File: src/rtl/acc_drain_bank.sv
// Parallel lane accumulator bank. Each accepted beat loads or adds a vector of signed lane values.
// A drain request serialises the lane sums to an output buffer whose base address rotates between drains.
module acc_drain_bank #(
  parameter int ARR_SIZE = 4,
  parameter int DATA_W   = 32,
  parameter int DEPTH    = 16,
  parameter int SAT_EN   = 0
) (
  input  logic                         clk,
  input  logic                         reset,
  input  logic                         in_valid,
  input  logic [ARR_SIZE*DATA_W-1:0]   in_data,
  input  logic                         acc_clear,
  output logic                         in_ready,
  input  logic                         drain_start,
  output logic                         out_valid,
  input  logic                         out_ready,
  output logic [DATA_W-1:0]            out_data,
  output logic [$clog2(DEPTH)-1:0]     out_addr,
  output logic                         busy,
  output logic                         overflow
);

  localparam int AW = $clog2(DEPTH);
  localparam int LW = (ARR_SIZE > 1) ? $clog2(ARR_SIZE) : 1;
  localparam logic [LW-1:0]     LAST_LANE = LW'(ARR_SIZE - 1);
  localparam logic [DATA_W-1:0] MAX_POS   = {1'b0, {(DATA_W-1){1'b1}}};
  localparam logic [DATA_W-1:0] MIN_NEG   = {1'b1, {(DATA_W-1){1'b0}}};

  typedef enum logic {IDLE, DRAIN} state_t;

  state_t              state_q;
  logic [LW-1:0]       lane_q;
  logic [AW-1:0]       base_q;
  logic                overflow_q;
  logic [DATA_W-1:0]   acc_q    [ARR_SIZE];
  logic [DATA_W-1:0]   acc_d    [ARR_SIZE];
  logic [DATA_W-1:0]   lane_val [ARR_SIZE];
  logic [DATA_W-1:0]   wrap_sum [ARR_SIZE];
  logic [ARR_SIZE-1:0] lane_ovf;
  logic                beat_ovf;

  // Signed overflow: operands agree in sign but the wrapped result does not.
  always_comb begin
    beat_ovf = 1'b0;
    lane_ovf = '0;
    for (int i = 0; i < ARR_SIZE; i++) begin
      lane_val[i] = in_data[i*DATA_W +: DATA_W];
      wrap_sum[i] = acc_q[i] + lane_val[i];
      lane_ovf[i] = (acc_q[i][DATA_W-1] == lane_val[i][DATA_W-1]) &&
                    (wrap_sum[i][DATA_W-1] != acc_q[i][DATA_W-1]);
      if (acc_clear)
        acc_d[i] = lane_val[i];
      else if (lane_ovf[i] && (SAT_EN != 0))
        acc_d[i] = acc_q[i][DATA_W-1] ? MIN_NEG : MAX_POS;
      else
        acc_d[i] = wrap_sum[i];
    end
    if (!acc_clear && (lane_ovf != '0))
      beat_ovf = 1'b1;
  end

  always_ff @(posedge clk or posedge reset) begin
    if (reset) begin
      state_q    <= IDLE;
      lane_q     <= '0;
      base_q     <= '0;
      overflow_q <= 1'b0;
      for (int i = 0; i < ARR_SIZE; i++) acc_q[i] <= '0;
    end else begin
      case (state_q)
        IDLE: begin
          if (in_valid) begin
            for (int i = 0; i < ARR_SIZE; i++) acc_q[i] <= acc_d[i];
          end
          // A beat accepted alongside drain_start can still flag overflow for this drain.
          if (drain_start) begin
            state_q    <= DRAIN;
            lane_q     <= '0;
            overflow_q <= in_valid && beat_ovf;
          end else if (in_valid && beat_ovf) begin
            overflow_q <= 1'b1;
          end
        end
        DRAIN: begin
          if (out_ready) begin
            if (lane_q == LAST_LANE) begin
              state_q <= IDLE;
              lane_q  <= '0;
              base_q  <= base_q + AW'(ARR_SIZE);
              for (int i = 0; i < ARR_SIZE; i++) acc_q[i] <= '0;
            end else begin
              lane_q <= lane_q + LW'(1);
            end
          end
        end
        default: state_q <= IDLE;
      endcase
    end
  end

  assign in_ready  = (state_q == IDLE);
  assign busy      = (state_q == DRAIN);
  assign out_valid = (state_q == DRAIN);
  assign out_data  = (state_q == DRAIN) ? acc_q[lane_q] : '0;
  assign out_addr  = base_q + AW'(lane_q);
  assign overflow  = overflow_q;

endmodule

File: config.mk
export PLATFORM = ihp-sg13g2
export DESIGN_NAME = acc_drain_bank
export DESIGN_NICKNAME = d
export VERILOG_FILES = /design/src/rtl/acc_drain_bank.sv
export SDC_FILE = /design/constraint.sdc
export NUM_CORES = 1
export LEC_CHECK = 0
export BUFFER_PORTS_ARGS = -buffer_cell sg13g2_buf_2
export CORE_UTILIZATION = 45
export CTS_BUF_LIST = sg13g2_buf_4 sg13g2_buf_8
export DETAILED_ROUTE_END_ITERATION = 6
export GPL_ROUTABILITY_DRIVEN = 0
export PLACE_DENSITY = 0.68
export SYNTH_ARGS = -nofsm -noshare
export SYNTH_HDL_FRONTEND = slang
export SYNTH_SLANG_ARGS = --single-unit
export TNS_END_PERCENT = 50
File: constraint.sdc
create_clock -name clk -period 2.32 [get_ports clk]
set_input_delay 0 -clock clk [delete_from_list [all_inputs] [get_ports clk]]
set_output_delay 0 -clock clk [all_outputs]
set_load 0.02 [all_outputs]
# Word level (Yosys, flattened, before mapping)
# Index checks and enable logic that the tools add are counted.
# word_totals
reg_bits	136
output_inout_bits	40
word_cells	67
inputBits	134
# classes
n_lt_le_gt_ge	1
addsub	7
muxes	23
n_reduce_logical	13
eq_ne	13
bitwise	2
# op_table
cell	count
128-bit 2-to-1 mux	3
128-bit case mux with 2 select lines	1
32-bit 2-to-1 mux	7
32-bit adder	4
32-bit binary-select mux with 2-bit select	1
1-bit logical AND	6
1-bit 2-to-1 mux	6
2-bit 2-to-1 mux	3
3-bit AND reduction	2
4-bit by 2-bit adder with 4-bit output	1
4-bit by 3-bit adder with 4-bit output, second input constant	1
1-bit == test	4
1-bit != test	4
2-bit by 1-bit != test with 1-bit output, second input constant	2
2-bit != test, second input constant	2
2-bit case mux with 2 select lines	1
2-bit AND reduction	2
4-bit nonzero test	1
3-bit >= comparator, second input constant	1
2-bit inverter with 3-bit output	1
2-bit by 1-bit adder with 2-bit output, second input constant	1
2-bit == test, second input constant	1
1-bit case mux with 2 select lines	1
2-bit nonzero test	1
2 further kinds	2

# Logic depth before layout (Yosys ltp)
# Gate-level depths: netlist of run 1.
# logic_depth
ltp_word	9
depth_mapped	22
ltp_nobuf	16

# Worst setup path before layout of run 1
# Ideal clock, no wire load.
# synth_path
path_type	reg-to-reg
startpoint	register acc_q[97] in the netlist's numbering
endpoint	register overflow_q, in the netlist overflow
arrival_time_ps	2318
setup_time_ps	127
stages_incl_launch_ff	23
period_less_slack_ps	2445
slack_ps	-125
required_time_ps	2193
cell_sequence	dfrbpq_1 -> buf_8 -> a22oi_1 -> o21ai_1 -> a221oi_1 -> o21ai_1 -> buf_2 -> o21ai_1 -> a221oi_1 -> buf_4 -> a21o_2 -> a21oi_2 -> a221oi_1 -> buf_4 -> o21ai_1 -> a221oi_1 -> o21ai_1 -> buf_4 -> o21ai_1 -> and2_1 -> buf_2 -> a221oi_1 -> a21oi_2
# synth_between
elab_chain_len	9
word_cells_on_any_way	10
# synth_lines
item	line	text
from (decl)	36	logic [DATA_W-1:0] acc_q [ARR_SIZE];
32-bit adder *	49	wrap_sum[i] = acc_q[i] + lane_val[i];
1-bit != test *	51	(wrap_sum[i][DATA_W-1] != acc_q[i][DATA_W-1]);
1-bit logical AND *	50	lane_ovf[i] = (acc_q[i][DATA_W-1] == lane_val[i][DATA_W-1]) &&
4-bit nonzero test *	59	if (!acc_clear && (lane_ovf != '0))
1-bit logical AND *	59	
1-bit 2-to-1 mux *	59	
1-bit logical AND *	80, 81	
2-bit nonzero test (no source line)	n/a	
2-bit AND reduction (no source line)	n/a	
to (signal assigned)	80	overflow_q <= in_valid && beat_ovf;
to (decl)	35	logic overflow_q;
# Mark *: on every way between the ends. The rest lies on a longest branch, timed or not.
# A chain may end at the register's enable or synchronous reset.

# Final worst setup path of run 1
# layout_path
startpoint	register acc_q[65] in the netlist's numbering
endpoint	register acc_q[66] in the netlist's numbering
# layout_between
elab_chain_len	4
# layout_lines
item	line	text
32-bit adder	49	
32-bit 2-to-1 mux	52	if (acc_clear)
128-bit 2-to-1 mux	73	if (in_valid) begin
128-bit case mux with 2 select lines	71	case (state_q)
# No other way between the ends. The select of a mux whose other input is x is not followed.

==> results.sh, run 1 <==
export IMPL_io_buffers=173
export IMPL_outcome="finished, violations left"
export IMPL_postRouteWirelength_mm=63.6
export IMPL_nets=2515
export IMPL_drt_iter0_drc=1094
export IMPL_insertedDiodeCount=0
export IMPL_finalSetupViolCount=37
export IMPL_dp_slack_ns=-0.291
export IMPL_rows=61
export IMPL_cap_viol_max_count=0
export IMPL_tap_cells=0
export IMPL_dr_pass1_iters=5
export IMPL_cts_tree="done"
export IMPL_required_ns=2.51
export IMPL_grt_setup_unrepaired="true"
export IMPL_tightest_slew_ns=0.670
export IMPL_period_needed_ns=2.59
export IMPL_fin_cells=2385
export IMPL_critPathArrivalTime_ns=2.78
export IMPL_overflow=0
export IMPL_fin_ws_ns=-0.271
export IMPL_synthCells=1933
export IMPL_cts_path_max_buffers=3
export IMPL_ctsHtreeMaxLevel=5
export IMPL_drcViolationCount=0
export IMPL_fmax_mhz=386
export IMPL_synth_top_cell_area_share_pct=26.6
export IMPL_grt_pass1_wl_mm=95.5
export IMPL_syn_area_mm2=0.0247
export IMPL_drive_gt1_share_pct=14.9
export IMPL_crit_top_cell="buf_1"
export IMPL_finalCritPeriodShare_pct=112
export IMPL_grt_pass1_vias=14000
export IMPL_skew_ns=0.00789
export IMPL_grt_max_degree=17
export IMPL_antenna_found_initial=0
export IMPL_cpPeakStageDelay_ns=0.19
export IMPL_min_delay_path_class="in -> reg"
export IMPL_core_region_area_mm2=0.0539
export IMPL_via_per_inst=6.14
export IMPL_synth_area_leaders="dfrbpq_1 27%, o21ai_1 6.8%, buf_1 6.4%"
export IMPL_grt_util_all_layers_pct=11.2
export IMPL_syn_to_final_growth_pct=21.0
export IMPL_synth_seq_cells=134
export IMPL_synth_top_area_cell="dfrbpq_1"
export IMPL_cts_buffers=49
export IMPL_vias=14600
export IMPL_crit_path_start="acc_q[65]"
export IMPL_crit_type="reg -> reg"
export IMPL_path_clk_slew_ns=0.02
export IMPL_route_antenna_remaining_nets=0
export IMPL_power_uw=15000
export IMPL_leakage_uw=1.68
export IMPL_worstHoldStart="in_data[11]"
export IMPL_fp_dieH_um=269
export IMPL_yosysMostFrequentCell="buf_1"
export IMPL_initial_core_util_pct=45.8
export IMPL_startpoint_type="flop"
export IMPL_wirelength_metal2_mm=31.4
export IMPL_dr_wl_metal4_mm=3.61
export IMPL_ios=174
export IMPL_wl_per_cell_um=26.7
export IMPL_wl_metal3_mm=28.6
export IMPL_cts_sinks=134
export IMPL_dieArea_mm2=0.0725
export IMPL_cts_root_buf="buf_8"
export IMPL_synthTopCellsByCount="217 x buf_1, 184 x o21ai_1, 171 x nor2_1, 156 x nand2_1, 151 x inv_1"
export IMPL_cp_slowest_cell="dfrbpq_2"
export IMPL_fin_util_pct=55.4
export IMPL_syn_area_per_cell_um2=12.8
export IMPL_slew_headroom_pct=73.3
export IMPL_yosysSeqAreaShare_pct=26.6
export IMPL_drv_fanout=1
export IMPL_ys_types=40
export IMPL_max_vdd_ir_drop_uv=9970
export IMPL_synth_nets=2067
export IMPL_ys_warn_count=1
export IMPL_finalSetupTns_ns=-4.31
export IMPL_clk_latency_ns=0.31
export IMPL_r2r_start="acc_q[65]"
export IMPL_maxSlewViolCount=0
export IMPL_powerDensity_mw_per_mm2=501
export IMPL_cp_max_fo=3
export IMPL_dominantRegCellSynth="dfrbpq_1"
export IMPL_place_inst=2137
export IMPL_violations="max-fanout violations, negative setup slack"
export IMPL_die_w_um=269
export IMPL_critPathCaptureType="flop"
export IMPL_hold_viol=0
export IMPL_hpwl_mm=49.6
==> per-layer routing <==
metal | global-route usage [%] | vias up | part of all wire, %
Metal5 | 0 | - | 0.016
Metal4 | 0.456 | 3 | 5.7
Metal3 | 18.1 | 559 | 45
Metal2 | 27.2 | 6654 | 49
Metal1 | - | 7432 | -
==> cell type report <==
cell class | count | area (um2)
Timing Repair Buffer | 689 | 6340
Fill cell | 3079 | 24000
Sequential cell | 134 | 6580
Multi-Input combinational cell | 1354 | 14900
Clock buffer | 49 | 1160
Inverter | 153 | 842
Clock inverter | 6 | 32.7
==> cells in the final DEF (no fill, tap or decap), types with 8 or more instances in the layout <==
master	Yosys	routed
mux4_1	32	32
nor4_1	9	8
or2_1	33	33
xor2_1	104	104
nor2_2	2	22
a21o_1	54	52
nor2_1	171	151
nor3_1	43	39
dlygate4sd3_1	0	101
nor2b_1	23	21
nand2_1	156	149
xnor2_1	105	105
inv_1	151	156
and2_1	65	65
buf_1	217	371
a21oi_1	115	93
buf_2	39	214
a21oi_2	8	30
o21ai_1	184	184
a221oi_1	28	28
nand2b_1	14	14
nand4_1	10	10
buf_8	20	51
dfrbpq_1	134	127
nand3_1	34	34
a22oi_1	120	120
==> sequential cells by signal, summed over array words and instances, names as in the netlist <==
name,flops
lane_q,2
acc_q,128
busy,1
overflow,1
base_q,2
==> power by group <==
part           internal (uW)  switching, uW
logic                   3550           4020
registers               4370            639
clock network           1550            832
==> cells by family after synthesis <==
group | share of synthesized area [%]
and+or+nand+nor | 20.4
AOI/OAI and AO/OA | 21.3
buffers and inverters | 14.1
xor gates and xnor gates | 12.3
DFF | 26.6
muxes | 5.38
==> metrics by stage <==
step	area [um2]	hold slack, ns
after global routing	29900	0.0197
after detailed placement	26000	0.217
after floorplan	24700	0.111
after global placement	26000	0.216
final	29900	0.0268
after CTS	29400	0.000604
==> timing repair <==
action                                  CTS  global route
pin swaps                                68           101
resized for setup                        21            64
endpoints found under the setup margin   28            64
setup buffers                            69            46
endpoints found under the hold margin   102             0
hold buffers                            101             0
==> critical path: cells and delay by family (launching register included) <==
kind,cells,cell delay (ns)
and+or+nand+nor,2,0.16
DFF,1,0.19
xor gates and xnor gates,2,0.22
buffers and inverters,24,1.66
AOI/OAI and AO/OA,2,0.24
==> final timing paths <==
path | depth (start not counted) | endpoint | slack (ns)
worst max-delay path | 30 | acc_q[66] | -0.27
worst min-delay path | 3 | acc_q[107] | 0.03
worst max register to register | 30 | acc_q[66] | -0.27
worst min register to register | 1 | base_q[3] | 0.27
max in group asynchronous | 6 | acc_q[22] | 1.09
min in group asynchronous | 3 | acc_q[126] | 0.36
No activity file was read; power rests on OpenSTA's default activity.
==> inputs of run 2 (changes only) <==
- GPL_TIMING_DRIVEN: not set -> 0
==> run 2 against run 1 <==
The flow still finishes with violations (max-fanout violations, negative setup slack). Sequential cell count did not move. Via count increased by 5.3%. Global-route usage up 1.7 points. Setup slack lost 0.46 ns. Routed wire length up 16%. Total power is 5.7% higher. Non-clock buffer count increased by 57. Combinational power rose by 17%. Die area is the same. Register-to-register slack worse by 0.46 ns. Critical path type unchanged. Critical endpoint is now overflow.
==> results.sh, run 2 (synthesized netlist as in run 1, its figures left out) <==
export IMPL_final_seq_area_mm2=0.00658
export IMPL_design_area_mm2=0.0308
export IMPL_finalCritPeriodShare_pct=132
export IMPL_multiInputGateArea_mm2=0.0150
export IMPL_cts_buffers=49
export IMPL_nets=2572
export IMPL_vias=15400
export IMPL_antenna_found_initial=0
export IMPL_outcome="finished, violations left"
export IMPL_cts_sinks=134
export IMPL_layout_common_cells="449 x buf_1, 184 x o21ai_1, 156 x inv_1, 152 x buf_2, 147 x nand2_1"
export IMPL_postRouteWirelength_mm=73.7
export IMPL_slew_headroom_pct=82.1
export IMPL_initial_core_util_pct=45.8
export IMPL_startpoint_type="flop"
export IMPL_crit_path_start="acc_q[96]"
export IMPL_grt_util_metal2_pct=30.9
export IMPL_finalSetupViolCount=57
export IMPL_finalSetupTns_ns=-17.04
export IMPL_grt_pass1_wl_mm=107
export IMPL_critPathArrivalTime_ns=3.24
export IMPL_required_ns=2.50
export IMPL_grt_util_metal3_pct=20.1
export IMPL_io_buffers=91
export IMPL_dp_slack_ns=-0.661
export IMPL_crit_type="reg -> reg"
export IMPL_overflow=0
export IMPL_grt_max_degree=17
export IMPL_critPathCaptureType="flop"
export IMPL_critical_path_endpoint="overflow"
export IMPL_final_common_cell="buf_1"
export IMPL_cts_path_max_buffers=3
export IMPL_reg_top3="acc_q: 128 flops, base_q: 2 flops, lane_q: 2 flops"
export IMPL_route_antenna_remaining_nets=0
export IMPL_fin_util_pct=57.1
export IMPL_fmax_mhz=327
export IMPL_cp_max_fo=5
export IMPL_drt_iter0_drc=1222
export IMPL_min_delay_path_class="in -> reg"
export IMPL_via_per_inst=6.32
export IMPL_hold_viol=0
export IMPL_ctsHtreeMaxLevel=5
export IMPL_crit_chain="buf_8 -> a22oi_1 -> o21ai_1 -> a221oi_1 -> buf_2 -> nor4_2 -> buf_1 -> nor2_2 -> a221oi_1 -> buf_4 -> a21o_2 -> a21oi_2 -> a221oi_1 -> buf_4 -> o21ai_1 -> a221oi_1 -> o21ai_1 -> buf_4 -> o21ai_1 -> buf_1 -> nor2_2 -> a221oi_1 -> a21oi_2"
export IMPL_period_needed_ns=3.06
export IMPL_ios=174
export IMPL_gr_max_usage_layer="Metal2"
export IMPL_max_vdd_ir_drop_uv=15600
export IMPL_path_clk_slew_ns=0.03
export IMPL_grt_pass1_vias=14500
export IMPL_skew_ns=0.00823
export IMPL_hpwl_mm=55.8
export IMPL_metal4_usage_pct=1.96
export IMPL_fin_ws_ns=-0.735
export IMPL_crit_top_cell="a221oi_1"
export IMPL_clk_latency_ns=0.31
export IMPL_leakage_uw=1.66
export IMPL_fp_dieH_um=269
export IMPL_dr_pass1_iters=5
export IMPL_cts_root_buf="buf_8"
export IMPL_fill_cells=2983
export IMPL_cts_tree="done"
export IMPL_fin_cells=2442
export IMPL_rows=61
export IMPL_drv_fanout=1
export IMPL_grt_util_all_layers_pct=12.9
export IMPL_syn_to_final_growth_pct=24.7
export IMPL_maxSlewViolCount=0
export IMPL_largest_register_ffs=128
export IMPL_insertedDiodeCount=0
export IMPL_die_w_um=269
export IMPL_drcViolationCount=0
export IMPL_dieArea_mm2=0.0725
export IMPL_rrSetupSlack_ns=-0.74
export IMPL_tap_cells=0
export IMPL_regMostFlops="acc_q"
export IMPL_core_region_area_mm2=0.0539
export IMPL_reg2reg_depth=23
export IMPL_wl_per_cell_um=30.2
export IMPL_place_inst=2110
export IMPL_powerDensity_mw_per_mm2=514
export IMPL_r2r_start="acc_q[96]"
export IMPL_grt_setup_unrepaired="true"
export IMPL_tightest_slew_ns=0.449
export IMPL_cap_viol_max_count=0
export IMPL_dpl_cell_area_mm2=0.0261
export IMPL_cp_slowest_cell="nor4_2"
export IMPL_drive_gt1_share_pct=14.5
export IMPL_cpPeakStageDelay_ns=0.24
export IMPL_violations="max-fanout violations, negative setup slack"
export IMPL_worstReg2RegEnd="overflow"
-- run 2: report_power, final --
group / total, uW / internal (uW) / switching (uW)
clock: 2410 / 1550 / 854
sequential: 4580 / 4360 / 223
combinational: 8820 / 3990 / 4830
total: 15800 / 9900 / 5910
-- run 2: worst min-delay path by stage --
stage / slack, ns / start / end / cells after the start
after floorplan: 0.11 / in_data[96] / acc_q[0] / 2
after global placement: 0.20 / in_data[64] / acc_q[32] / 3
after detailed placement: 0.21 / in_data[64] / acc_q[32] / 3
after CTS: 0.0002 / in_data[83] / acc_q[51] / 4
after global routing: 0.01 / in_data[75] / acc_q[43] / 4
final: 0.02 / in_data[75] / acc_q[43] / 4
-- run 2: layer usage --
| metal | vias up | wire length (um) |
|---|---|---|
| Metal3 | 865 | 31700 |
| Metal1 | 7525 | - |
| Metal4 | 45 | 7610 |
| Metal5 | - | 319 |
| Metal2 | 6994 | 34000 |
-- run 2: metrics by stage --
stage | hold slack [ns] | total power, uW
CTS | 0.000247 | 15300
global placement | 0.195 | 11900
finish | 0.0187 | 15800
detailed placement | 0.208 | 12300
floorplan | 0.111 | 10300
global route | 0.0113 | 16700
-- run 2: timing repair --
action                                 in CTS  in global routing
pin swaps                                 103                 95
endpoints found under the hold margin      98                  0
gates cloned                                0                  0
setup buffers                             174                106
setup endpoints to repair                  44                 85
hold buffers                              100                  0
resized for setup                          51                 84
-- run 2: cell type report --
cell class | instances | share of cell area (%)
multi-input cells | 1354 | 48.7
flip-flops and latches | 134 | 21.4
repair buffers | 474 | 15.4
plain buffers | 272 | 7.96
clock buffers | 49 | 3.76
inverters | 153 | 2.74
clock inverters | 6 | 0.106
-- run 2: critical path: cells and delay by family (launching register included) --
family / cells / cell delay [ns]
compound gates: 13 / 1.54
buf+inv: 7 / 0.86
flops: 1 / 0.19
simple gates: 3 / 0.32
==> inputs of run 3 (changes only) <==
- CTS_BUF_LIST: sg13g2_buf_4 sg13g2_buf_8 -> not set
==> run 3 against run 2 <==
The flow still finishes with violations (max-fanout violations, negative setup slack). Combinational power about the same. Setup slack better by 0.048 ns. Fmax grew 1.6%. Core utilization grew 1.4 points. Critical path type unchanged. Sequential share of layout area is 0.50 points lower. Routed wire length is 0.61% higher. Total power up 3.9%. Critical endpoint unchanged. Global-route usage is 0.096 points higher. Clock skew up 0.0010 ns.
==> results.sh, run 3 (synthesized netlist as in run 1, its figures left out) <==
export IMPL_nets=2597
export IMPL_crit_type="reg -> reg"
export IMPL_io_buffers=91
export IMPL_finalSetupTns_ns=-13.80
export IMPL_grt_util_all_layers_pct=13.0
export IMPL_power_clock_fraction_pct=18.2
export IMPL_cts_path_max_buffers=3
export IMPL_leakage_uw=1.63
export IMPL_cts_tree="done"
export IMPL_syn_to_final_growth_pct=27.8
export IMPL_violations="max-fanout violations, negative setup slack"
export IMPL_crit_path_start="acc_q[96]"
export IMPL_min_delay_path_class="in -> reg"
export IMPL_path_clk_slew_ns=0.03
export IMPL_grt_pass1_vias=14700
export IMPL_fmax_mhz=332
export IMPL_final_common_cell="buf_1"
export IMPL_initial_core_util_pct=45.8
export IMPL_internal_power_uw=10400
export IMPL_grt_pass1_wl_mm=108
export IMPL_dp_slack_ns=-0.661
export IMPL_swShare_pct=36.7
export IMPL_cap_viol_max_count=0
export IMPL_ios=174
export IMPL_die_w_um=269
export IMPL_fp_dieH_um=269
export IMPL_drcViolationCount=0
export IMPL_power_frac_comb_pct=53.9
export IMPL_wirelength_metal2_mm=34.5
export IMPL_cts_root_buf="buf_8"
export IMPL_powerDensity_mw_per_mm2=521
export IMPL_tightest_slew_ns=0.447
export IMPL_cts_buffers=49
export IMPL_drt_iter0_drc=1156
export IMPL_grt_max_degree=17
export IMPL_postRouteWirelength_mm=74.1
export IMPL_antenna_found_initial=0
export IMPL_finalCritPeriodShare_pct=130
export IMPL_core_region_area_mm2=0.0539
export IMPL_rows=61
export IMPL_period_needed_ns=3.01
export IMPL_wl_per_cell_um=30.0
export IMPL_clk_latency_ns=0.38
export IMPL_slew_headroom_pct=82.2
export IMPL_dieArea_mm2=0.0725
export IMPL_finalSetupViolCount=49
export IMPL_tap_cells=0
export IMPL_required_ns=2.57
export IMPL_fin_ws_ns=-0.688
export IMPL_layout_common_cells="443 x buf_1, 184 x o21ai_1, 156 x inv_1, 153 x buf_2, 149 x nand2_1"
export IMPL_drive_gt1_share_pct=14.2
export IMPL_dr_pass1_iters=5
export IMPL_insertedDiodeCount=0
export IMPL_vias=15600
export IMPL_max_vdd_ir_drop_uv=18700
export IMPL_switchingPower_uw=6020
export IMPL_seq_power_share_pct=27.9
export IMPL_worstHoldStart="in_data[124]"
export IMPL_regMostFlops="acc_q"
export IMPL_hpwl_mm=55.8
export IMPL_dr_wl_metal4_mm=7.43
export IMPL_maxSlewViolCount=0
export IMPL_reg_top3="acc_q: 128 flops, base_q: 2 flops, lane_q: 2 flops"
export IMPL_startpoint_type="flop"
export IMPL_critPathArrivalTime_ns=3.25
export IMPL_largest_register_ffs=128
export IMPL_outcome="finished, violations left"
export IMPL_via_per_inst=6.33
export IMPL_grt_setup_unrepaired="true"
export IMPL_r2r_start="acc_q[96]"
export IMPL_place_inst=2110
export IMPL_wl_metal3_mm=32.0
export IMPL_overflow=0
export IMPL_hold_viol=0
export IMPL_fin_cells=2467
export IMPL_route_antenna_remaining_nets=0
export IMPL_ctsHtreeMaxLevel=5
export IMPL_cts_sinks=134
export IMPL_critPathCaptureType="flop"
export IMPL_skew_ns=0.00924
export IMPL_cp_max_fo=5
export IMPL_drv_fanout=1
run 3: changes by cell type in the layout (fill, tap and decap cells not counted), sizes merged:
cell / change
dlygate4sd3: +29
buf: -4
run 3: final cells by class:
cell class / instances / area, um2
buffer: 271 / 2450
fill: 2924 / 22400
clock buffer: 49 / 1500
timing repair buffer: 500 / 5160
clock inverter: 6 / 32.7
sequential: 134 / 6580
inverter: 153 / 842
multi-input combinational: 1354 / 15000
run 3: worst max-delay path: stages (launching register included):
cell and delay (ns):
dfrbpq_1 0.19, buf_8 0.08, a22oi_1 0.07, o21ai_1 0.13, a221oi_1 0.09, buf_2 0.12
nor4_2 0.22, buf_2 0.14, nor2_2 0.04, a221oi_1 0.21, buf_4 0.16, a21o_2 0.14
a21oi_2 0.07, a221oi_1 0.13, buf_4 0.15, buf_2 0.08, buf_8 0.07, nor2_2 0.04
a21oi_1 0.08, o21ai_1 0.12, buf_4 0.12, o21ai_1 0.12, buf_1 0.10, nor2_1 0.04
a221oi_1 0.12, a21oi_2 0.08
run 3: final timing paths:
check                                  to  slack (ns)  cells past startpoint
worst min register to register  base_q[3]        0.28                      1
worst max register to register   overflow       -0.69                     25
worst min-delay path            acc_q[28]        0.04                      5
worst max-delay path             overflow       -0.69                     25
min in group asynchronous        acc_q[9]        0.07                      3
max in group asynchronous       acc_q[16]        1.56                      5
run 3: metrics by stage:
| stage | power [uW] | instance area (um2) | hold WS [ns] | util, % |
|---|---|---|---|---|
| 6_report | 16400 | 31500 | 0.0363 | 58.5 |
| 5_1_grt | 17300 | 31500 | 0.0154 | 58.5 |
| 4_1_cts | 15900 | 31100 | 0.00398 | 57.7 |
| 3_5_place_dp | 12300 | 26100 | 0.208 | 48.5 |
| 3_3_place_gp | 11900 | 25500 | 0.195 | 47.3 |
| 2_1_floorplan | 10300 | 24700 | 0.111 | - |
run 3: layer usage:
| metal | GRT usage (%) | part of all wire, % | up-vias |
|---|---|---|---|
| Metal3 | 20.3 | 43 | 848 |
| Metal4 | 2.09 | 10 | 30 |
| Metal1 | - | - | 7586 |
| Metal2 | 31.1 | 47 | 7164 |
| Metal5 | 0 | 0.25 | - |
run 3: what timing repair did:
action                                  4_1_cts  5_1_grt
pin swaps                                   101       91
setup buffers                               173       98
endpoints found under the setup margin       44       85
endpoints found under the hold margin       129        0
hold buffers                                129        0
gates resized for setup                      46       88
run 3: power groups by stage:
stage               sequential [uW]  combinational [uW]  clock [uW]
detailed placement             4530                7780           0
global route                   4630                9520        3110
CTS                            4550                8340        2990
finish                         4580                8840        2990
floorplan                      4520                5740           0
global placement               4530                7400           0
